<file path="src/rtl/ram_fifo_pkg.sv">
// Shared constants for the RAM-backed FIFO controller and its skid buffer.
// Also holds the helper that counts read credits in use.
package ram_fifo_pkg;

    localparam int RAM_RD_LATENCY = 2;
    localparam int SKID_DEPTH     = 4;
    localparam int SKID_IDX_W     = $clog2(SKID_DEPTH);
    localparam int SKID_CNT_W     = SKID_IDX_W + 1;
    localparam int CREDIT_W       = SKID_CNT_W + 1;

    // Words in flight plus words held: each one owns a skid slot.
    function automatic logic [CREDIT_W-1:0] credits_used(
        input logic [RAM_RD_LATENCY-1:0] iss,
        input logic [SKID_CNT_W-1:0]     cnt
    );
        logic [CREDIT_W-1:0] n;
        n = CREDIT_W'(cnt);
        for (int i = 0; i < RAM_RD_LATENCY; i++) begin
            n = n + CREDIT_W'(iss[i]);
        end
        return n;
    endfunction

endpackage

</file>
<file path="src/rtl/ram_fifo_skid.sv">
// 4-entry register FIFO that catches words returning from the RAM.
// Ports: clk_i, rst_i, flush_i, wr_en_i/wr_data_i, rd_en_i, head_o, count_o.
module ram_fifo_skid
    import ram_fifo_pkg::*;
#(
    parameter int DATA_WIDTH = 36
) (
    input  logic                  clk_i,
    input  logic                  rst_i,
    input  logic                  flush_i,
    input  logic                  wr_en_i,
    input  logic [DATA_WIDTH-1:0] wr_data_i,
    input  logic                  rd_en_i,
    output logic [DATA_WIDTH-1:0] head_o,
    output logic [SKID_CNT_W-1:0] count_o
);

    logic [DATA_WIDTH-1:0] mem_q [SKID_DEPTH];
    logic [SKID_IDX_W-1:0] wr_idx_q;
    logic [SKID_IDX_W-1:0] rd_idx_q;
    logic [SKID_CNT_W-1:0] cnt_q;
    logic [SKID_CNT_W-1:0] cnt_d;

    assign cnt_d = cnt_q + SKID_CNT_W'(wr_en_i)
                         - SKID_CNT_W'(rd_en_i);

    always_ff @(posedge clk_i or posedge rst_i) begin
        if (rst_i) begin
            for (int i = 0; i < SKID_DEPTH; i++) begin
                mem_q[i] <= '0;
            end
            wr_idx_q <= '0;
            rd_idx_q <= '0;
            cnt_q    <= '0;
        end else if (flush_i) begin
            wr_idx_q <= '0;
            rd_idx_q <= '0;
            cnt_q    <= '0;
        end else begin
            if (wr_en_i) begin
                mem_q[wr_idx_q] <= wr_data_i;
                wr_idx_q        <= wr_idx_q + 1'b1;
            end
            if (rd_en_i) begin
                rd_idx_q <= rd_idx_q + 1'b1;
            end
            cnt_q <= cnt_d;
        end
    end

    assign head_o  = mem_q[rd_idx_q];
    assign count_o = cnt_q;

endmodule

</file>
<file path="src/rtl/ram_fifo_ctrl.sv">
// FWFT FIFO controller over a 2-cycle-latency dual-port RAM.
// Ports: write side in_*, read side out_*, RAM port A/B ram_*, status counts.
module ram_fifo_ctrl
    import ram_fifo_pkg::*;
#(
    parameter int DATA_WIDTH = 36,
    parameter int ADDR_WIDTH = 9
) (
    input  logic                  Clk,
    input  logic                  Reset,
    input  logic                  flush,
    input  logic [DATA_WIDTH-1:0] in_data,
    input  logic                  in_valid,
    output logic                  in_ready,
    output logic [DATA_WIDTH-1:0] out_data,
    output logic                  out_valid,
    input  logic                  out_ready,
    output logic                  ram_wr_en,
    output logic [ADDR_WIDTH-1:0] ram_wr_addr,
    output logic [DATA_WIDTH-1:0] ram_wr_data,
    output logic [ADDR_WIDTH-1:0] ram_rd_addr,
    input  logic [DATA_WIDTH-1:0] ram_rd_data,
    output logic [ADDR_WIDTH+1:0] fill_count,
    output logic                  empty,
    output logic                  full
);

    localparam int PW = ADDR_WIDTH + 1;
    localparam int FW = ADDR_WIDTH + 2;

    // Pointers carry an extra MSB so full and empty differ.
    logic [PW-1:0]             wr_ptr_q, wr_ptr_d;
    logic [PW-1:0]             rd_ptr_q, rd_ptr_d;
    logic [PW-1:0]             ram_occ;
    logic [RAM_RD_LATENCY-1:0] iss_q, iss_d;
    logic [FW-1:0]             fill_q, fill_d;
    logic [SKID_CNT_W-1:0]     skid_cnt;
    logic [DATA_WIDTH-1:0]     skid_head;
    logic                      ram_full;
    logic                      push, pop, issue, land;

    assign ram_occ  = wr_ptr_q - rd_ptr_q;
    assign ram_full = ram_occ[ADDR_WIDTH];

    assign in_ready = ~ram_full & ~flush & ~Reset;
    assign push     = in_valid & in_ready;
    assign pop      = out_valid & out_ready & ~flush;

    // Only issue when a skid slot is reserved for the returning word.
    assign issue = ~flush & (ram_occ != '0)
                 & (credits_used(iss_q, skid_cnt)
                    < CREDIT_W'(SKID_DEPTH));
    assign land  = iss_q[RAM_RD_LATENCY-1] & ~flush;

    always_comb begin
        wr_ptr_d = wr_ptr_q + PW'(push);
        rd_ptr_d = rd_ptr_q + PW'(issue);
        iss_d    = {iss_q[RAM_RD_LATENCY-2:0], issue};
        fill_d   = fill_q + FW'(push) - FW'(pop);
        if (flush) begin
            wr_ptr_d = '0;
            rd_ptr_d = '0;
            iss_d    = '0;
            fill_d   = '0;
        end
    end

    always_ff @(posedge Clk or posedge Reset) begin
        if (Reset) begin
            wr_ptr_q <= '0;
            rd_ptr_q <= '0;
            iss_q    <= '0;
            fill_q   <= '0;
        end else begin
            wr_ptr_q <= wr_ptr_d;
            rd_ptr_q <= rd_ptr_d;
            iss_q    <= iss_d;
            fill_q   <= fill_d;
        end
    end

    ram_fifo_skid #(
        .DATA_WIDTH(DATA_WIDTH)
    ) u_skid (
        .clk_i    (Clk),
        .rst_i    (Reset),
        .flush_i  (flush),
        .wr_en_i  (land),
        .wr_data_i(ram_rd_data),
        .rd_en_i  (pop),
        .head_o   (skid_head),
        .count_o  (skid_cnt)
    );

    assign ram_wr_en   = push;
    assign ram_wr_addr = wr_ptr_q[ADDR_WIDTH-1:0];
    assign ram_wr_data = in_data;
    assign ram_rd_addr = rd_ptr_q[ADDR_WIDTH-1:0];

    assign out_valid  = (skid_cnt != '0);
    assign out_data   = skid_head;
    assign fill_count = fill_q;
    assign empty      = (fill_q == '0);
    assign full       = ram_full;

endmodule
</file>
<file path="config.mk">
export PLATFORM = ihp-sg13g2
export DESIGN_NAME = ram_fifo_ctrl
export DESIGN_NICKNAME = d
export VERILOG_FILES = /design/src/rtl/ram_fifo_pkg.sv /design/src/rtl/ram_fifo_skid.sv /design/src/rtl/ram_fifo_ctrl.sv
export SDC_FILE = /design/constraint.sdc
export NUM_CORES = 1
export LEC_CHECK = 0
export BUFFER_PORTS_ARGS = -buffer_cell sg13g2_buf_2
export CAP_MARGIN = 0
export CORE_UTILIZATION = 52
export CTS_BUF_LIST = sg13g2_buf_8
export DETAILED_ROUTE_END_ITERATION = 8
export PLACE_DENSITY = 0.8
export SYNTH_ARGS = -nofsm -noshare
export SYNTH_HDL_FRONTEND = slang
export SYNTH_SLANG_ARGS = --single-unit
</file>
<file path="constraint.sdc">
create_clock -name Clk -period 4.6 [get_ports Clk]
set_input_delay 1.38 -clock Clk [delete_from_list [all_inputs] [get_ports Clk]]
set_output_delay 1.38 -clock Clk [all_outputs]
set_load 0.01 [all_outputs]
</file>
==> metrics.md, run 1 <==
| Metric | Value |
|---|---|
| Status | finished, violations left |
| Failing checks | fanout limit |
| Fin crit period | 3519 ps |
| GRT Resource Usage Total | 0.08579 |
| Crit-path cells | buf_2, nor2_1, nand3_1, mux2_1, inv_8, buf_2 |
| Worst clock skew | 4.631 ps |
| Crit path from | flush |
| TAP cells | 0 |
| Final nets | 928 |
| GRT overflow | 0 |
| DRC errors left | 0 |
| Worst Path Max Fanout | 8 |
| Clock transition at path regs | 30 ps |
| Top-count cell post-synth | dfrbpq_1 |
| Placed Area | 17,080 µm² |
| Final non-filler cell area | 18,280 µm² |
| Area Growth Syn to Fin | 11.46% |
| Worst path max stage delay | 300 ps |
| Initial core utilization | 0.5325 |
| Worst Path Buf+Inv | 3 |
| Final Setup Violations | 0 |
| Max Slew Vio Count | 0 |
| Fmax achieved | about 280 MHz |
| Routed Antenna Nets | 0 |
| Largest net degree at the start of global routing | 17 |
| Cell mode on critical path | buf_2 |
| Worst Setup Start Kind | input port |
| CTS tree | built |
| Post-CTS sizing | 0 |
| Vias in the first global route | 6,461 |
| Crit end category | output port |
| Mapped cell area | roughly 16,000 µm² |
| DIE AREA | 45,190 µm² |
| Unique masters post-synth | 34 |
| Iter 0 DRT Violations | 238 |
| Slew headroom | 0.7440 |
| Clk root buf | buf_8 |
| Critical path's top delay family | multiplexers |
| DIE WIDTH | 212.6 µm |
| Post-synthesis sequential area ratio | 0.5496 |
| Initial antenna violation count | 0 |
| Crit Path Category | in2out |
| Cell taking the most area after synthesis | dfrbpq_1 |
| CP max-delay cell | mux2_1 |
| Core box area | 30,800 µm² |
| Final Hold Fails | 0 |
| IO Count | 183 |
| Total setup buffers inserted after CTS | 0 |
| Tcrit/Tclk final | 0.7649 |
| Syn. warnings | 1 |
| HPWL Detailed | ~22,000 µm |
| Worst Path Required | ~3200 ps |
| Top post-synthesis cells by area | dfrbpq_1 (55%), mux2_1 (17%), mux4_1 (8.4%), buf_1 (4.1%), xnor2_1 (2.2%) |
| Maximum vdd drop | 2.998 mV |
| I/O Buffers | 110 |
| CTS H-tree depth | 5 |
| Detailed-route wire length per cell | 33.90 µm |
| Worst R2R Start | wr_ptr_q[5]$_DFF_PP0_ |
| CTS Hold Buffers Added | 0 |
| Vias | 5,936 |
| Die H | 212.6 µm |
| Ant diodes | 0 |
| Seq cells post-synth | 184 |
| Clock buffer depth | 3 |
| RSZ-0062 raised after global routing | false |
| Worst hold start | iss_q[0]$_DFF_PP0_ |
| Worst path arrival time | 2140 ps |
| Worst-Skew Late Latency | 300 ps |
| Via density | about 6.9 |
| First-pass GRT wire length | 45,750 µm |
| Clock Sinks | between 150 and 200 |
| Leak | a little over 900 nW |
| Worst Hold Class | reg2reg |
| Worst-margin pin slew | around 640 ps |
| Num CTS Buffers | between 40 and 50 |
| Avg Inst Size Synth | 22.72 µm² |
| Pwr dens | around 290 nW/µm² |
| Total of max-cap violations | 0 |
| Share of layout cells above drive strength 1 | 0.1972 |
| Pins over their fanout limit | 1 |
| Prevailing post-synth register cell | dfrbpq_1 |
| Gpl congestion | 0.5566 |
| Drt first pass iters | 5 |
| Share of the synthesized area in the top cell type | 0.5496 |
| Post-Route WL | 29,050 µm |
| Num rows | 46 |
| Post-synth top cells | dfrbpq_1 (184), mux2_1 (152), buf_1 (93) |
| Sum Neg Setup Slack | 0 ps |
| Synthesized netlist cell count | 722 |
| Syn nets | 799 |
stage by stage:
stage | setup slack [ps] | std cells | power [W] | util | hold slack (ps)
2_1_floorplan | 1237 | 722 | 0.003694 | - | 268.6
3_3_place_gp | 1137 | 800 | 0.004024 | 0.5546 | 282.7
3_5_place_dp | 1106 | 800 | 0.004073 | 0.5546 | 286.8
4_1_cts | 1102 | 857 | 0.005321 | 0.5936 | 298.8
5_1_grt | 1046 | 857 | 0.005492 | 0.5936 | 306.4
6_report | 1081 | 857 | 0.005291 | 0.5936 | 294.1
metal layers:
layer / global-route usage / part of all wire / wire length, µm
Metal5: 0 / 0.000034 / 1
Metal4: 0.007243 / 0.028 / 814
Metal3: 0.1335 / 0.44 / 12740
Metal2: 0.2112 / 0.53 / 15500
path summary, 6_finish.rpt:
| check | depth (start not counted) | slack, ps | end |
|---|---|---|---|
| worst max-delay path | 6 | 1080 | ram_wr_en |
| worst min-delay path | 1 | 290 | iss_q[1]$_DFF_PP0_ |
| worst max register to register | 11 | 2380 | wr_ptr_q[5]$_DFF_PP0_ |
| worst min register to register | 1 | 290 | iss_q[1]$_DFF_PP0_ |
| max in group asynchronous | 7 | 2100 | u_skid.mem_q[59]$_DFFE_PP0P_ |
| min in group asynchronous | 2 | 1370 | u_skid.rd_idx_q[1]$_DFFE_PP0P_ |
layout make-up:
cell class,count,area [µm²]
Clock buffer,49,1156
Clock inverter,8,43.55
Fill cell,1471,12520
Inverter,27,161.5
Multi-Input combinational cell,407,6383
Sequential cell,184,9014
Timing Repair Buffer,182,1522
power by group:
| part | switching (W) | total, W | internal, W |
|---|---|---|---|
| Combinational | 0.000451 | 0.00111 | 0.000662 |
| Sequential | 0.000172 | 0.00293 | 0.00276 |
| Clock | 0.000457 | 0.00124 | 0.000785 |
registers in the layout (all words and copies together) (netlist names):
register / count
u_skid.rd_idx_q: 2
rd_ptr_q: 10
u_skid.count_o: 3
u_skid.wr_idx_q: 2
wr_ptr_q: 10
iss_q: 2
fill_count: 11
u_skid.mem_q: 144
placed cells by master (no fill, tap or decap), types with 10 or more instances in the layout:
cell type	synthesis	routed
nor3_1	19	19
nor2_1	41	41
nand3_1	16	16
buf_8	4	49
buf_2	5	111
dfrbpq_1	184	184
nand2_1	10	10
buf_1	93	71
mux4_1	36	36
mux2_1	152	152
xnor2_1	25	25
inv_1	26	33
o21ai_1	14	14
a21oi_1	11	11
kinds of logic (layout without fill, tap and decap cells):
group,after synthesis,count (layout),share of synthesized area
mux,188,188,0.2518
flops,184,184,0.5496
simple gates,155,155,0.08939
buf+inv,131,266,0.06118
compound gates,36,36,0.02323
xor+xnor,28,28,0.02478
Note: power is estimated with default switching activity, not from simulation.
==> inputs of run 2 (changes only) <==
Settings changed: CORE_UTILIZATION 52 to 55, PLACE_DENSITY 0.8 to 0.81.
Clock period 4.6 ns to 3.5 ns, I/O delays scaled along.
==> metrics.md, run 2 (synthesized netlist as in run 1, its figures left out) <==
| Metric | Value |
|---|---|
| Slew headroom | 0.6894 |
| Routed Antenna Nets | 0 |
| Core box area | 29,310 µm² |
| Final design utilization | 0.6251 |
| Initial antenna violation count | 0 |
| Worst-Skew Late Latency | 310 ps |
| GRT overflow | 0 |
| Pins over their fanout limit | 1 |
| Area Growth Syn to Fin | 11.73% |
| Dpl cells | 804 |
| Fillers | ~1,300 |
| Clock buffer depth | 3 |
| Multi-input logic area | 6383 µm² |
| Largest net degree at the start of global routing | 17 |
| Reg power frac | 0.554 |
| Comb power frac | 0.212 |
| TAP cells | 0 |
| Final Hold Fails | 0 |
| DRC errors left | 0 |
| Worst Setup Start Kind | input port |
| Commonest non-fill, non-tap cell in the layout | dfrbpq_1 |
| Fin crit period | roughly 2900 ps |
| CTS Hold Buffers Added | 0 |
| RSZ-0062 raised after global routing | false |
| P_int | 0.005534 W |
| Placed Area | 17,120 µm² |
| Worst-margin pin slew | ~780 ps |
| GRT Resource Usage Total | 0.08906 |
| Initial core utilization | 0.5595 |
| Post-CTS sizing | 0 |
| Vias | 5,877 |
| Sum Neg Setup Slack | 0 ps |
| Clock transition at path regs | about 30 ps |
| Crit Path Category | in2out |
| Worst clock skew | 4.593 ps |
| Clock network fraction of design power | 0.234 |
| Maximum vdd drop | 4.226 mV |
| Num CTS Buffers | 49 |
| Detailed-route wire length per cell | 33.62 µm |
| Worst Path Required | 2450 ps |
| Worst Path Max Fanout | 8 |
| Fmax achieved | 348.1 MHz |
| Crit end category | output port |
| Max Slew Vio Count | 0 |
| HPWL Detailed | 21,820 µm |
| I/O Buffers | 110 |
| Iter 0 DRT Violations | 309 |
| Max reg flops | 144 |
| Vias in the first global route | 6,302 |
| Metal4 routed WL | 724 µm |
| Net Switching | 0.001417 W |
| First-pass GRT wire length | 44,500 µm |
| Sw Share | 0.2039 |
| Worst Hold Class | reg2reg |
| Tcrit/Tclk final | 0.8208 |
| IO Count | 183 |
| Clock Sinks | 184 |
| Layout Cells excl Fill | 861 |
| Num rows | 45 |
| Post-Route WL | between 20,000 and 30,000 µm |
| Final non-filler cell area | approximately 18,000 µm² |
| Total setup buffers inserted after CTS | 0 |
| Most frequent cells in the layout | dfrbpq_1 (184), mux2_1 (152), buf_2 (119) |
| Pwr dens | about 380 nW/µm² |
| Final Setup Violations | 0 |
| Drt first pass iters | 5 |
| Die H | 207.7 µm |
| Ant diodes | 0 |
| DIE AREA | 43,130 µm² |
| CTS H-tree depth | 5 |
| CTS tree | built |
| Total of max-cap violations | 0 |
| Share of layout cells above drive strength 1 | 0.2056 |
| Metal3 WL | 12,580 µm |
| Status | finished, violations left |
| Final nets | approximately 930 |
| Metal2 wire length | ~16,000 µm |
| Gpl congestion | approximately 0.54 |
| Worst path arrival time | 1820 ps |
| Sequential Area | 9014 µm² |
| Top reg by flops | u_skid.mem_q |
| DIE WIDTH | about 210 µm |
| Leak | 823.4 nW |
| Clk root buf | buf_8 |
| Failing checks | fanout limit |
| Via density | roughly 6.8 |
run 2: changes by cell type in the layout (fill, tap and decap cells not counted):
cell and delta:
buf_2 +8, buf_1 -4
run 2: layout make-up:
class | instances | area share
inverters | 27 | 0.008813
clock buffers | 49 | 0.06308
clock inverters | 8 | 0.002376
repair buffers | 186 | 0.08545
flip-flops and latches | 184 | 0.4919
multi-input cells | 407 | 0.3484
run 2: critical path: stages:
cell	delay, ps
buf_2	100
nor2_1	120
nand3_1	110
mux2_1	290
inv_8	60
buf_2	90
run 2: path summary, 6_finish.rpt:
path                                       startpoint                            end  slack, ps  cells after the start
worst min-delay path               iss_q[0]$_DFF_PP0_             iss_q[1]$_DFF_PP0_        290                      1
worst max-delay path                            flush                      ram_wr_en        630                      6
min in group asynchronous                       Reset          wr_ptr_q[2]$_DFF_PP0_       1030                      2
worst min register to register     iss_q[0]$_DFF_PP0_             iss_q[1]$_DFF_PP0_        290                      1
max in group asynchronous                       Reset  u_skid.mem_q[112]$_DFFE_PP0P_       1600                      6
worst max register to register  wr_ptr_q[5]$_DFF_PP0_          wr_ptr_q[5]$_DFF_PP0_       1300                     11
run 2: power by group through the flow:
stage               Sequential [W]  Clock [W]  Combinational [W]
floorplan                  0.00379          0            0.00106
global placement           0.00384          0            0.00145
detailed placement         0.00388          0            0.00148
CTS                        0.00385    0.00165            0.00149
global route               0.00389    0.00173            0.00159
finish                     0.00385    0.00163            0.00147
run 2: per-layer routing:
metal	share of wire	track usage
Metal2	0.54	0.2254
Metal5	0.0019	0
Metal3	0.43	0.1379
Metal4	0.025	0.002055
run 2: per-stage QoR:
stage | power [W] | setup slack, ps | hold slack [ps]
2_1_floorplan | 0.004855 | 654.2 | 268.6
3_3_place_gp | 0.005287 | 648.1 | 279.0
3_5_place_dp | 0.005360 | 628.3 | 288.0
4_1_cts | 0.006995 | 622.3 | 296.6
5_1_grt | 0.007212 | 490.7 | 318.1
6_report | 0.006952 | 627.2 | 292.6
==> inputs of run 3 (changes only) <==
Settings changed: CORE_UTILIZATION 55 to 52, PLACE_DENSITY 0.81 to 0.8.
Clock period 3.5 ns to 2.4 ns, I/O delays scaled along.
==> metrics.md, run 3 (synthesized netlist as in run 1, its figures left out) <==
| Metric | Value |
|---|---|
| Status | finished, violations left |
| Failing checks | fanout limit |
| Crit Path Category | reg2out |
| Leak | 905.5 nW |
| Largest net degree at the start of global routing | 17 |
| Critical path's top delay family | compound AO/OA/AOI/OAI gates |
| Clock transition at path regs | 30 ps |
| Dpl cells | 810 |
| Layout Cells excl Fill | approximately 870 |
| Worst Path Required | 1680 ps |
| Total of max-cap violations | 0 |
| CTS Hold Buffers Added | 0 |
| Commonest non-fill, non-tap cell in the layout | dfrbpq_1 |
| Final Setup Violations | 0 |
| Detailed-route wire length per cell | between 30 and 40 µm |
| Iter 0 DRT Violations | 314 |
| Cell mode on critical path | o21ai_1 |
| Share of layout cells above drive strength 1 | 0.2300 |
| Fin crit period | 2306 ps |
| Drt first pass iters | 4 |
| Initial core utilization | 0.5325 |
| Worst clock skew | approximately 3.8 ps |
| Fmax achieved | 433.6 MHz |
| Vias | 6,006 |
| TAP cells | 0 |
| Num CTS Buffers | 49 |
| Worst Hold Class | reg2reg |
| Gpl congestion | roughly 0.56 |
| Clk root buf | buf_8 |
| Clock buffer depth | 3 |
| Max reg flops | between 100 and 150 |
| Final non-filler cell area | 18,470 µm² |
| IO Count | 183 |
| DIE WIDTH | roughly 210 µm |
| CTS tree | built |
| Worst path arrival time | 1590 ps |
| Worst-margin pin slew | 300.0 ps |
| Final Hold Fails | 0 |
| Vias in the first global route | 6,554 |
| Max Slew Vio Count | 0 |
| DRC errors left | 0 |
| Crit-path cells | nand2b_1, o21ai_1, o21ai_1, a221oi_1, or3_1, mux2_2, inv_8, buf_2 |
| Slew headroom | 0.8804 |
| Worst Path Buf+Inv | 2 |
| Core box area | between 30,000 and 40,000 µm² |
| Crit end category | output port |
| Tcrit/Tclk final | 0.9610 |
| GRT overflow | 0 |
| Placed Area | 17,190 µm² |
| Worst Path Max Fanout | 7 |
| Via density | 6.872 |
| HPWL Detailed | about 23,000 µm |
| DIE AREA | 45,190 µm² |
| Final nets | 945 |
| Pwr dens | 550.2 nW/µm² |
| Die H | about 210 µm |
| Post-place setup slack | about 280 ps |
| Pins over their fanout limit | 1 |
| CTS H-tree depth | 5 |
| Maximum vdd drop | about 7.7 mV |
| Routed Antenna Nets | 0 |
| First-pass GRT wire length | 46,600 µm |
| Worst Setup Start Kind | flop |
| CP max-delay cell | a221oi_1 |
| Ant diodes | 0 |
| Total power | 0.01016 W |
| Post-Route WL | around 30,000 µm |
| Top reg by flops | u_skid.mem_q |
| Worst-Skew Late Latency | ~300 ps |
| Most frequent cells in the layout | dfrbpq_1 (178), mux2_1 (151), buf_2 (132) |
| GRT Resource Usage Total | 0.08765 |
| I/O Buffers | 110 |
| Area Growth Syn to Fin | 12.62% |
| Num rows | 46 |
| Setup ws final | just over 90 ps |
| Clock Sinks | 184 |
| Worst path max stage delay | 250 ps |
| Initial antenna violation count | 0 |
[run 3: changes by cell type in the layout (fill, tap and decap cells not counted)]
| cell | change |
|---|---|
| dfrbpq_2 | +6 |
| mux2_2 | +1 |
| nor2b_2 | +1 |
| dfrbpq_1 | -6 |
| nand2b_1 | -1 |
| inv_4 | +1 |
| buf_2 | +13 |
| inv_2 | +1 |
| nand2b_2 | +1 |
| inv_1 | -2 |
| nor2b_1 | -1 |
| mux2_1 | -1 |
[run 3: final cells by class]
class / instances / area, µm²
clock buffer: 49 / 1156
clock inverter: 8 / 43.55
fill: 1469 / 12330
inverter: 27 / 168.7
multi-input combinational: 407 / 6394
sequential: 184 / 9025
timing repair buffer: 199 / 1684
[run 3: final timing paths]
kind	from	endpoint	slack, ps	depth (start not counted)
worst max-delay path	rd_ptr_q[5]$_DFF_PP0_	ram_wr_en	90	8
worst min-delay path	iss_q[0]$_DFF_PP0_	iss_q[1]$_DFF_PP0_	300	1
worst max register to register	rd_ptr_q[5]$_DFF_PP0_	wr_ptr_q[5]$_DFF_PP0_	420	11
worst min register to register	iss_q[0]$_DFF_PP0_	iss_q[1]$_DFF_PP0_	300	1
max in group asynchronous	Reset	u_skid.mem_q[68]$_DFFE_PP0P_	1010	5
min in group asynchronous	Reset	u_skid.mem_q[128]$_DFFE_PP0P_	800	3
[run 3: worst register-to-register path, stage delays in order, from the launching register on]
cell and delay (ps):
dfrbpq_1 220, nand2b_1 120, o21ai_1 100, o21ai_1 60, a221oi_1 250, or3_1 180, mux2_2 220, inv_8 40
nand4_1 200, buf_1 200, or3_1 180, a21oi_2 70
[run 3: metal layers]
layer / track usage / wire length (µm)
Metal4: 0.006558 / 934
Metal2: 0.2186 / 16290
Metal5: 0 / 8
Metal3: 0.1349 / 12940
[run 3: repair_timing]
item / in CTS / in global routing
pin swaps: 1 / 5
cloned: 0 / 0
endpoints found under the setup margin: 1 / 3
setup buffers: 2 / 5
resized for setup: 0 / 11
[run 3: power by group]
group	total [W]	internal [W]	switching, W
registers	0.00563	0.00530	0.000332
logic	0.00216	0.00128	0.000877
clock network	0.00237	0.00150	0.000869
[run 3: stage by stage]
step / setup TNS (ps) / hold slack (ps) / util
CTS: 0 / 291.9 / 0.5977
global route: -21.33 / 307.2 / 0.5997
detailed placement: 0 / 284.2 / 0.5583
global placement: 0 / 275.5 / 0.5583
finish: 0 / 296.5 / 0.5997
floorplan: 0 / 268.6 / -
